===== src/rtl/mem_map_pkg.sv =====
// Shared types and constants for the Z80 memory-cycle controller.
package mem_map_pkg;

  localparam int unsigned PAGE_W = 4;
  localparam int unsigned WAIT_W = 3;

  localparam logic [PAGE_W-1:0] ROM_PAGE_DEF = 4'hF;
  localparam logic [PAGE_W-1:0] RAM_TOP_DEF  = 4'hE;

  typedef logic [WAIT_W-1:0] wait_t;

  typedef enum logic [1:0] {REG_NONE, REG_ROM, REG_RAM, REG_EXT} region_t;
  typedef enum logic [1:0] {S_IDLE, S_WAIT, S_ACCESS} state_t;

  // Wait-state count for a decoded region; unselected cycles never wait.
  function automatic wait_t region_waits(region_t r, wait_t rom_w, wait_t ram_w, wait_t ext_w);
    case (r)
      REG_ROM: region_waits = rom_w;
      REG_RAM: region_waits = ram_w;
      REG_EXT: region_waits = ext_w;
      default: region_waits = '0;
    endcase
  endfunction

endpackage


===== src/rtl/mem_cycle_ctrl_if.sv =====
// Z80 bus strobes in, memory selects / WAIT / boot status out.
interface mem_cycle_ctrl_if;

  localparam int unsigned ADDR_W = 16;

  logic [ADDR_W-1:0] address;
  logic              n_mreq;
  logic              n_iorq;
  logic              n_rd;
  logic              n_wr;
  logic              rom_cs;
  logic              ram_cs;
  logic              ext_cs;
  logic              n_wait;
  logic              boot_active;

  modport master (
    output address, n_mreq, n_iorq, n_rd, n_wr,
    input  rom_cs, ram_cs, ext_cs, n_wait, boot_active
  );

  modport slave (
    input  address, n_mreq, n_iorq, n_rd, n_wr,
    output rom_cs, ram_cs, ext_cs, n_wait, boot_active
  );

endinterface


===== src/rtl/wait_state_counter.sv =====
// Down-counter for wait states; last flags the final wait clock.
module wait_state_counter
  import mem_map_pkg::*;
(
  input  logic  clock,
  input  logic  n_reset,
  input  logic  load,
  input  wait_t load_value,
  input  logic  enable,
  output logic  last,
  output logic  busy
);

  wait_t count;

  always_ff @(posedge clock) begin
    if (!n_reset) begin
      count <= '0;
    end else if (load) begin
      count <= load_value;
    end else if (enable && (count != '0)) begin
      count <= count - wait_t'(1);
    end
  end

  assign last = (count == wait_t'(1));
  assign busy = (count != '0);

endmodule


===== src/rtl/mem_cycle_ctrl.sv =====
// Memory-cycle controller: region decode, held chip selects, wait states and
// the post-reset boot overlay that maps ROM reads onto page 0.
module mem_cycle_ctrl
  import mem_map_pkg::*;
#(
  parameter logic [PAGE_W-1:0] ROM_PAGE  = ROM_PAGE_DEF,
  parameter logic [PAGE_W-1:0] RAM_TOP   = RAM_TOP_DEF,
  parameter int unsigned       ROM_WAITS = 2,
  parameter int unsigned       RAM_WAITS = 0,
  parameter int unsigned       EXT_WAITS = 3,
  parameter logic [7:0]        BOOT_PORT = 8'h00
) (
  input  logic             clock,
  input  logic             n_reset,
  mem_cycle_ctrl_if.slave  bus
);

  state_t            state, state_n;
  region_t           region_q, region_n, region_dec;
  logic [PAGE_W-1:0] page;
  logic              is_rd;
  logic              cycle_start;
  logic              boot_wr;
  wait_t             start_waits;
  logic              cnt_last, cnt_busy;
  logic              rom_n, ram_n, ext_n, n_wait_n, boot_n;

  assign page        = bus.address[15:12];
  assign is_rd       = !bus.n_rd;
  assign cycle_start = !bus.n_mreq && (!bus.n_rd || !bus.n_wr);
  assign boot_wr     = !bus.n_iorq && !bus.n_wr && (bus.address[7:0] == BOOT_PORT);

  // Region decode; ROM is read-only, so a ROM-page write selects nothing.
  always_comb begin
    region_dec = REG_EXT;
    if (is_rd && ((page == ROM_PAGE) || ((page == '0) && bus.boot_active))) begin
      region_dec = REG_ROM;
    end else if (page < RAM_TOP) begin
      region_dec = REG_RAM;
    end else if (!is_rd && (page == ROM_PAGE)) begin
      region_dec = REG_NONE;
    end
  end

  assign start_waits = region_waits(region_dec, wait_t'(ROM_WAITS),
                                    wait_t'(RAM_WAITS), wait_t'(EXT_WAITS));

  wait_state_counter u_wait_cnt (
    .clock      (clock),
    .n_reset    (n_reset),
    .load       ((state == S_IDLE) && cycle_start),
    .load_value (start_waits),
    .enable     (state == S_WAIT),
    .last       (cnt_last),
    .busy       (cnt_busy)
  );

  always_comb begin
    state_n  = state;
    region_n = region_q;
    case (state)
      S_IDLE: begin
        if (cycle_start) begin
          region_n = region_dec;
          state_n  = (start_waits != '0) ? S_WAIT : S_ACCESS;
        end
      end
      S_WAIT: begin
        // Releasing MREQ during waits aborts the cycle outright.
        if (bus.n_mreq) begin
          state_n = S_IDLE;
        end else if (cnt_last || !cnt_busy) begin
          state_n = S_ACCESS;
        end
      end
      S_ACCESS: begin
        if (bus.n_mreq) begin
          state_n = S_IDLE;
        end
      end
      default: state_n = S_IDLE;
    endcase

    rom_n    = (state_n != S_IDLE) && (region_n == REG_ROM);
    ram_n    = (state_n != S_IDLE) && (region_n == REG_RAM);
    ext_n    = (state_n != S_IDLE) && (region_n == REG_EXT);
    n_wait_n = (state_n != S_WAIT);
    boot_n   = bus.boot_active && !boot_wr;
  end

  always_ff @(posedge clock) begin
    if (!n_reset) begin
      state           <= S_IDLE;
      region_q        <= REG_NONE;
      bus.rom_cs      <= 1'b0;
      bus.ram_cs      <= 1'b0;
      bus.ext_cs      <= 1'b0;
      bus.n_wait      <= 1'b1;
      bus.boot_active <= 1'b1;
    end else begin
      state           <= state_n;
      region_q        <= region_n;
      bus.rom_cs      <= rom_n;
      bus.ram_cs      <= ram_n;
      bus.ext_cs      <= ext_n;
      bus.n_wait      <= n_wait_n;
      bus.boot_active <= boot_n;
    end
  end

endmodule


===== src/flat_wrapper.sv =====
// flat-port wrapper written by rule: the top's interface ports become plain ports
module mem_cycle_ctrl_flat import mem_map_pkg::*;
#(
  parameter logic [PAGE_W-1:0] ROM_PAGE  = ROM_PAGE_DEF,
  parameter logic [PAGE_W-1:0] RAM_TOP   = RAM_TOP_DEF,
  parameter int unsigned       ROM_WAITS = 2,
  parameter int unsigned       RAM_WAITS = 0,
  parameter int unsigned       EXT_WAITS = 3,
  parameter logic [7:0]        BOOT_PORT = 8'h00
)
  (clock, n_reset, bus_address, bus_n_mreq, bus_n_iorq, bus_n_rd, bus_n_wr, bus_rom_cs, bus_ram_cs, bus_ext_cs, bus_n_wait, bus_boot_active);
  mem_cycle_ctrl_if bus_i ();
  input  logic clock;
  input  logic n_reset;
  input wire logic [$bits(bus_i.address)-1:0] bus_address;
  input wire logic [$bits(bus_i.n_mreq)-1:0] bus_n_mreq;
  input wire logic [$bits(bus_i.n_iorq)-1:0] bus_n_iorq;
  input wire logic [$bits(bus_i.n_rd)-1:0] bus_n_rd;
  input wire logic [$bits(bus_i.n_wr)-1:0] bus_n_wr;
  output wire logic [$bits(bus_i.rom_cs)-1:0] bus_rom_cs;
  output wire logic [$bits(bus_i.ram_cs)-1:0] bus_ram_cs;
  output wire logic [$bits(bus_i.ext_cs)-1:0] bus_ext_cs;
  output wire logic [$bits(bus_i.n_wait)-1:0] bus_n_wait;
  output wire logic [$bits(bus_i.boot_active)-1:0] bus_boot_active;
  assign bus_i.address = bus_address;
  assign bus_i.n_mreq = bus_n_mreq;
  assign bus_i.n_iorq = bus_n_iorq;
  assign bus_i.n_rd = bus_n_rd;
  assign bus_i.n_wr = bus_n_wr;
  assign bus_rom_cs = bus_i.rom_cs;
  assign bus_ram_cs = bus_i.ram_cs;
  assign bus_ext_cs = bus_i.ext_cs;
  assign bus_n_wait = bus_i.n_wait;
  assign bus_boot_active = bus_i.boot_active;
  mem_cycle_ctrl #(.ROM_PAGE(ROM_PAGE), .RAM_TOP(RAM_TOP), .ROM_WAITS(ROM_WAITS), .RAM_WAITS(RAM_WAITS), .EXT_WAITS(EXT_WAITS), .BOOT_PORT(BOOT_PORT)) u_core (.clock(clock), .n_reset(n_reset), .bus(bus_i));
endmodule

===== config.mk =====
export PLATFORM = asap7
export DESIGN_NAME = mem_cycle_ctrl_flat
export DESIGN_NICKNAME = d
export VERILOG_FILES = /design/src/rtl/mem_map_pkg.sv /design/src/rtl/mem_cycle_ctrl_if.sv /design/src/rtl/wait_state_counter.sv /design/src/rtl/mem_cycle_ctrl.sv /design/src/flat_wrapper.sv
export SDC_FILE = /design/constraint.sdc
export NUM_CORES = 1
export LEC_CHECK = 0
export ABC_AREA = 1
export BUFFER_PORTS_ARGS = -buffer_cell BUFx2_ASAP7_75t_R
export CAP_MARGIN = 20
export CORE_MARGIN = 1
export CORE_UTILIZATION = 46
export CORNER = BC
export DETAILED_ROUTE_END_ITERATION = 10
export MAX_ROUTING_LAYER = M5
export PLACE_DENSITY = 0.76
export SYNTH_ARGS = -nofsm -noshare
export SYNTH_HDL_FRONTEND = slang
export SYNTH_SLANG_ARGS = --single-unit

===== constraint.sdc =====
# times in ps, capacitances in fF
create_clock -name clock -period 140 [get_ports clock]
set_input_delay 0 -clock clock [delete_from_list [all_inputs] [get_ports clock]]
set_output_delay 0 -clock clock [all_outputs]
set_load 2 [all_outputs]

==> impl_metrics.yaml, run 1 <==
synth:
  synth_top_area_share_pct: 30.9
  synth_seq_cells: 12
  syn_avg_cell_area_um2: 0.115
  synth-seq-area-share_pct: 30.9
  synthDistinctLibCells: 23
  synth_largest_area_cell: "DFFHQNx1"
  synth_area_leaders: "DFFHQNx1 31%, NOR2x1 8.5%, INVx1 7.7%"
  ys_warn_count: 1
  synth_fp_nets: 120
  syn_area_um2: 11.3
  syn_inst: 98
setup_path:
  rrSetupSlack_ps: -9
  cp.required_ps: 160
  slowest_delay_ps: 42
  worstReg2RegEnd: "u_core.state[0]$_SDFF_PN0_"
  r2r_start: "u_core.bus.boot_active$_SDFF_PN1_"
  crit_type: "reg -> reg"
  crit_chain: "NOR2x1 -> INVx1 -> NOR2x1 -> OAI21x1 -> AOI21x1 -> NOR2x2 -> NOR2x2"
  reg2reg_depth: 7
  slowest_stage: "DFFHQNx1"
  crit_buf_inv: 1
  crit_path_end_kind: "flop"
  start_kind: "flop"
  critical_path.top_delay_family: "simple AND/OR/NAND/NOR gates"
  cp_max_fo: 3
  cp.arrival_ps: 169
hold_path:
  min_from: "n_reset"
  hp-class: "in -> reg"
  hold_path_depth: 4
  hold_end: "u_core.bus.boot_active$_SDFF_PN1_"
floorplan:
  core_area_um2: 23.9
  start_util_pct: 47.4
  die_area_um2: 48.4
  die_x_um: 6.96
  io_pins: 27
  die_h_um: 6.96
  rows: 18
clock_tree:
  cts_buffers: 3
  tritoncts: "built"
  h-tree-depth: 1
  path_clk_slew_ps: 19
  clk_latency_ps: 32
  clock_path_buffers: 2
  cts_root_buffer: "BUFx2"
  clock-sinks: 12
timing:
  worstMarginPinSlew_ps: 38.6
  hold_slack_ps: 2.62
  fin_crit_sh_pct: 106
  slew_violations: 0
  fin_skew_ps: 2.55
  max_freq_ghz: 6.71
  setup_ws_ps: -8.98
  relSlewSlack_pct: 87.9
  setup_viol: 7
  finalHoldViolations: 0
  post-route-min-period_ps: 149
  rsz0062_at_grt: "true"
route:
  dr_wl_m3_um: 115
  vias: 891
  drcViolationCount: 0
  wl_m4_um: 22
  drt_first_pass_iters: 2
  routed_wl_um: 225
  wire_per_inst_um: 1.31
  drtIter0Drc: 6
  via_per_inst: 5.18
  wl_m2_um: 79
  ant_nets: 0
global_route:
  gr-usage-m4_pct: 3.15
  grt_pass1_vias: 968
  grt_usage_pct: 8.47
  overflow: 0
  grt_max_degree: 8
  busiest_layer: "M3"
  grt_pass1_wl_um: 393
  m2_usage_pct: 11.8
  use_m3_pct: 14.0
final_layout:
  syn_to_final_growth_pct: 37.0
  utilization_pct: 64.9
  drive_above_1_share_pct: 43.4
  layout.nets: 159
  n_antenna_cell: 0
pwr:
  p_total_uw: 329
  powerDensity_mw_per_mm2: 21200
  peakVddDrop_uv: 7460
  power.leakage_uw: 0.00949
placement:
  hpwlAfterDp_um: 183
  gp_congestion: 0.553
  pre_cts_ws_ps: -17.4
  port_buffers: 22
outcome:
  status: "finished with violations"
  failed_checks: "negative setup slack"
run:
  maxCapViolations: 0
-- repair_timing --
item	CTS	global route
hold buffers	2	0
setup endpoints to repair	9	9
pin swaps	10	10
endpoints found under the hold margin	7	0
resized for setup	2	1
setup buffers	2	1
-- stage by stage --
stage / std cells / TNS (ps) / instance area [µm²]
final: 172 / -46.4 / 15.5
after global routing: 172 / -91.9 / 15.5
after CTS: 171 / -50.9 / 15.4
after detailed placement: 163 / -95.3 / 14.6
after global placement: 163 / -68.6 / 14.6
after floorplan: 98 / -37.3 / 11.3
-- where the power goes --
| group | leakage, µW | switching, µW | internal [µW] |
|---|---|---|---|
| combinational | 0.00738 | 51.7 | 43.5 |
| sequential | 0.00188 | 3.40 | 137 |
| clock | 0.000217 | 48.0 | 46.0 |
| total | 0.00949 | 103 | 226 |
-- cell families (layout without fill, tap and decap cells) --
logic type             after synthesis  count (layout)  synth area share [%]
AOI/OAI and AO/OA                   24              24                  25.1
buffers and inverters               25              63                  10.8
DFF                                 12              12                  30.9
and+or+nand+nor                     37              37                  33.1
-- routing by layer --
layer | share of wire (%) | vias to the layer above
M1 | - | 385
M2 | 35 | 446
M3 | 51 | 51
M4 | 9.8 | 9
M5 | 2.7 | 0
M6 | 0 | 0
M7 | 0 | -
-- Yosys cell counts --
master and instances:
INVx3 2, NAND2x2 2, AND4x1 1, AOI221x1 1, OR4x1 2, DFFHQNx1 12
OR5x1 1, AOI211x1 2, NAND2x1 9, NOR2x1 11, NAND3x1 1, AND2x2 3
AO21x1 3, AOI21x1 6, AND3x1 2, OAI21x1 7, OR2x2 1, OA21x2 5
NOR2x2 3, INVx4 1, INVx2 2, NOR3x1 1, INVx1 20
-- layout by cell type, fill, tap and decap left out --
cell,Yosys,layout
NOR2x2,3,5
INVx1,20,20
AND4x1,1,1
AOI221x1,1,1
BUFx2,0,27
BUFx3,0,10
OAI21x1,7,7
AND2x2,3,2
NAND2x1,9,9
DFFHQNx1,12,12
AOI211x1,2,2
OA21x2,5,5
AO21x1,3,3
INVx4,1,1
INVx2,2,2
INVx3,2,2
NAND3x1,1,1
NAND2x2,2,2
BUFx4f,0,1
AND3x1,2,2
OR2x2,1,1
NOR3x1,1,1
OR5x1,1,1
AND2x4,0,1
AOI21x1,6,6
OR4x1,2,2
NOR2x1,11,9
-- layout make-up --
type	instances	area (µm²)
Clock buffer	4	0.335
Fill cell	134	8.38
Inverter	25	1.22
Multi-Input combinational cell	61	6.77
Sequential cell	12	3.50
Tap cell	36	1.05
Timing Repair Buffer	34	2.62
-- tightest hold or removal path: stages --
cell	delay, ps
BUFx2	10
BUFx2	13
BUFx2	17
NAND2x1	7
-- sequential cells by signal, summed over array words and instances, names as in the netlist --
signal,count
u_core.u_wait_cnt.count,3
u_core.region_q,2
u_core.state,2
u_core.bus.boot_active,1
u_core.bus.ext_cs,1
u_core.bus.n_wait,1
u_core.bus.ram_cs,1
u_core.bus.rom_cs,1
-- worst max-delay path by stage --
| stage | start | to | cells past startpoint |
|---|---|---|---|
| global placement | u_core.state[0]$_SDFF_PN0_ | u_core.bus.ext_cs$_SDFF_PN0_ | 8 |
| CTS | u_core.state[0]$_SDFF_PN0_ | u_core.bus.ext_cs$_SDFF_PN0_ | 8 |
| detailed placement | u_core.state[0]$_SDFF_PN0_ | u_core.bus.ext_cs$_SDFF_PN0_ | 8 |
| finish | u_core.bus.boot_active$_SDFF_PN1_ | u_core.state[0]$_SDFF_PN0_ | 7 |
| floorplan | u_core.state[0]$_SDFF_PN0_ | u_core.bus.ext_cs$_SDFF_PN0_ | 8 |
| global route | u_core.bus.boot_active$_SDFF_PN1_ | u_core.state[0]$_SDFF_PN0_ | 7 |
(Power assumes the default switching activity.)
==> inputs of run 2 (changes only) <==
--- a/config.mk
+++ b/config.mk
@@ -8,9 +8,10 @@
 export ABC_AREA = 1
 export BUFFER_PORTS_ARGS = -buffer_cell BUFx2_ASAP7_75t_R
 export CAP_MARGIN = 20
-export CORE_MARGIN = 1
+export CORE_MARGIN = 2
 export CORE_UTILIZATION = 46
 export CORNER = BC
+export CTS_CLUSTER_DIAMETER = 20
 export DETAILED_ROUTE_END_ITERATION = 10
 export MAX_ROUTING_LAYER = M5
 export PLACE_DENSITY = 0.76
==> run 2 against run 1 <==
Compared with the run above: the flow still finishes with violations (negative setup slack); clock skew fell by 0.28 ps; wire length rose by 7.1%; die area rose by 66%; design area rose by 0.38%; sequential share of layout area fell by 0.085 points; count of clock-buffer cells in the layout did not move; sequential cell count did not move; hold slack improved by 8.7 ps; setup slack got worse by 2.6 ps; core utilization rose by 4.8 points; global-route usage fell by 3.0 points; critical path type unchanged; largest power group unchanged.
==> impl_metrics.yaml, run 2 (same netlist as run 1, synthesis figures left out) <==
outcome:
  status: "finished with violations"
  failed_checks: "negative setup slack"
hold_path:
  min_from: "n_reset"
  hold_end: "u_core.u_wait_cnt.count[2]$_SDFFE_PN0P_"
  hold_path_depth: 4
  hp-class: "in -> reg"
route:
  routed_wl_um: 241
  dr_wl_m3_um: 110
  wire_per_inst_um: 1.40
  drcViolationCount: 0
  vias: 901
  wl_m4_um: 43
  via_per_inst: 5.24
  drtIter0Drc: 12
  drt_first_pass_iters: 2
  ant_nets: 0
  wl_m2_um: 74
final_layout:
  layout.nets: 161
  final_common_cell: "BUFx2"
  top_regs: "u_core.u_wait_cnt.count (3), u_core.region_q (2), u_core.state (2)"
  utilization_pct: 69.7
  largest_reg_flops: 3
  drive_above_1_share_pct: 43.5
  syn_to_final_growth_pct: 37.5
  mostFrequentLayoutCells: "28 x BUFx2, 19 x INVx1, 12 x DFFHQNx1"
  regMostFlops: "u_core.u_wait_cnt.count"
  n_antenna_cell: 0
  stdcell_count: 172
clock_tree:
  clk_latency_ps: 32
  h-tree-depth: 1
  tritoncts: "built"
  cts_buffers: 3
  path_clk_slew_ps: 18
  clock_path_buffers: 2
  cts_root_buffer: "BUFx2"
  clock-sinks: 12
pwr:
  switching_share_pct: 30.5
  powerDensity_mw_per_mm2: 21200
  internal_power_uw: 229
  peakVddDrop_uv: 8840
  clock_power_share_pct: 27.9
  pwr-share-seq_pct: 42.5
  power.leakage_uw: 0.00966
  net-switching-power_uw: 100
  combPwrFrac_pct: 29.5
setup_path:
  crit_type: "reg -> reg"
  cp_max_fo: 5
  start_kind: "flop"
  cp.arrival_ps: 172
  worstReg2RegEnd: "u_core.u_wait_cnt.count[1]$_SDFFE_PN0P_"
  rrSetupSlack_ps: -12
  crit_path_end_kind: "flop"
  reg2reg_depth: 7
  cp.required_ps: 161
  r2r_start: "u_core.state[0]$_SDFF_PN0_"
timing:
  relSlewSlack_pct: 87.3
  setup_viol: 9
  fin_crit_sh_pct: 108
  hold_slack_ps: 11.3
  slew_violations: 0
  setup_ws_ps: -11.6
  fin_skew_ps: 2.27
  rsz0062_at_grt: "true"
  post-route-min-period_ps: 152
  max_freq_ghz: 6.60
  worstMarginPinSlew_ps: 40.5
  finalHoldViolations: 0
floorplan:
  rows: 17
  die_area_um2: 80.3
  core_area_um2: 22.3
  die_h_um: 8.96
  start_util_pct: 50.7
  die_x_um: 8.96
  io_pins: 27
placement:
  port_buffers: 22
  hpwlAfterDp_um: 202
  place_inst: 162
  gp_congestion: 0.570
global_route:
  grt_usage_pct: 5.43
  overflow: 0
  grt_pass1_wl_um: 401
  grt_max_degree: 8
  grt_pass1_vias: 924
run:
  maxCapViolations: 0
-- run 2: cell types whose count changed in the layout (fill, tap and decap cells not counted) --
cell | previous run | this run
NOR2x2 | 5 | 3
NOR2x1 | 9 | 11
INVx2 | 2 | 3
BUFx3 | 10 | 9
BUFx6f | 0 | 2
BUFx2 | 27 | 28
INVx1 | 20 | 19
AND2x4 | 1 | 0
AND2x2 | 2 | 3
-- run 2: per-layer routing --
metal | track usage [%] | share of wire [%] | vias up
M7 | - | 0 | -
M6 | - | 0 | 0
M5 | 2.15 | 5.0 | 0
M4 | 4.39 | 18 | 9
M3 | 7.82 | 46 | 47
M2 | 6.40 | 31 | 456
M1 | - | - | 389
-- run 2: stage by stage --
stage          area (µm²)  power, µW  setup slack [ps]  setup TNS, ps
5_1_grt              15.6        340             -15.6           -103
4_1_cts              15.6        330             -11.0          -60.1
2_1_floorplan        11.3        205             -12.9          -37.3
3_5_place_dp         14.6        233             -13.9          -73.4
6_report             15.6        329             -11.6          -58.8
3_3_place_gp         14.6        232             -12.5          -55.9
-- run 2: how the worst max path moves through the flow --
stage                                from                                       to  slack (ps)  cells past startpoint
3_5_place_dp   u_core.state[0]$_SDFF_PN0_             u_core.bus.ext_cs$_SDFF_PN0_         -14                      8
2_1_floorplan  u_core.state[0]$_SDFF_PN0_             u_core.bus.ext_cs$_SDFF_PN0_         -13                      8
5_1_grt        u_core.state[0]$_SDFF_PN0_             u_core.bus.rom_cs$_SDFF_PN0_         -16                      6
4_1_cts        u_core.state[0]$_SDFF_PN0_  u_core.u_wait_cnt.count[1]$_SDFFE_PN0P_         -11                      7
3_3_place_gp   u_core.state[0]$_SDFF_PN0_             u_core.bus.ext_cs$_SDFF_PN0_         -13                      8
6_report       u_core.state[0]$_SDFF_PN0_  u_core.u_wait_cnt.count[1]$_SDFFE_PN0P_         -12                      7
-- run 2: final cells by class --
cell class,count,area [µm²]
Fill cell,116,6.75
Multi-Input combinational cell,61,6.59
Sequential cell,12,3.50
Timing Repair Buffer,36,2.90
Inverter,25,1.24
Tap cell,34,0.991
Clock buffer,4,0.335
-- run 2: repair_timing --
action / in CTS / in global routing
setup buffers: 3 / 0
endpoints found under the hold margin: 8 / 0
setup endpoints to repair: 9 / 9
resized for setup: 1 / 0
pin swaps: 7 / 7
hold buffers: 3 / 0
cloned: 0 / 0
-- run 2: power by group through the flow --
stage	logic, µW	clock network, µW	registers (µW)
2_1_floorplan	60.2	0	145
3_3_place_gp	88.0	0	144
3_5_place_dp	89.1	0	144
4_1_cts	96.5	93.1	140
5_1_grt	101	99.3	140
6_report	97.1	92.0	140
-- run 2: critical path, cell delays in order (launching register included) --
cell and delay (ps):
DFFHQNx1 45, AND2x2 19, NAND2x2 12, BUFx6f 15
OA21x2 12, OA21x2 12, AO21x1 17, AOI21x1 8
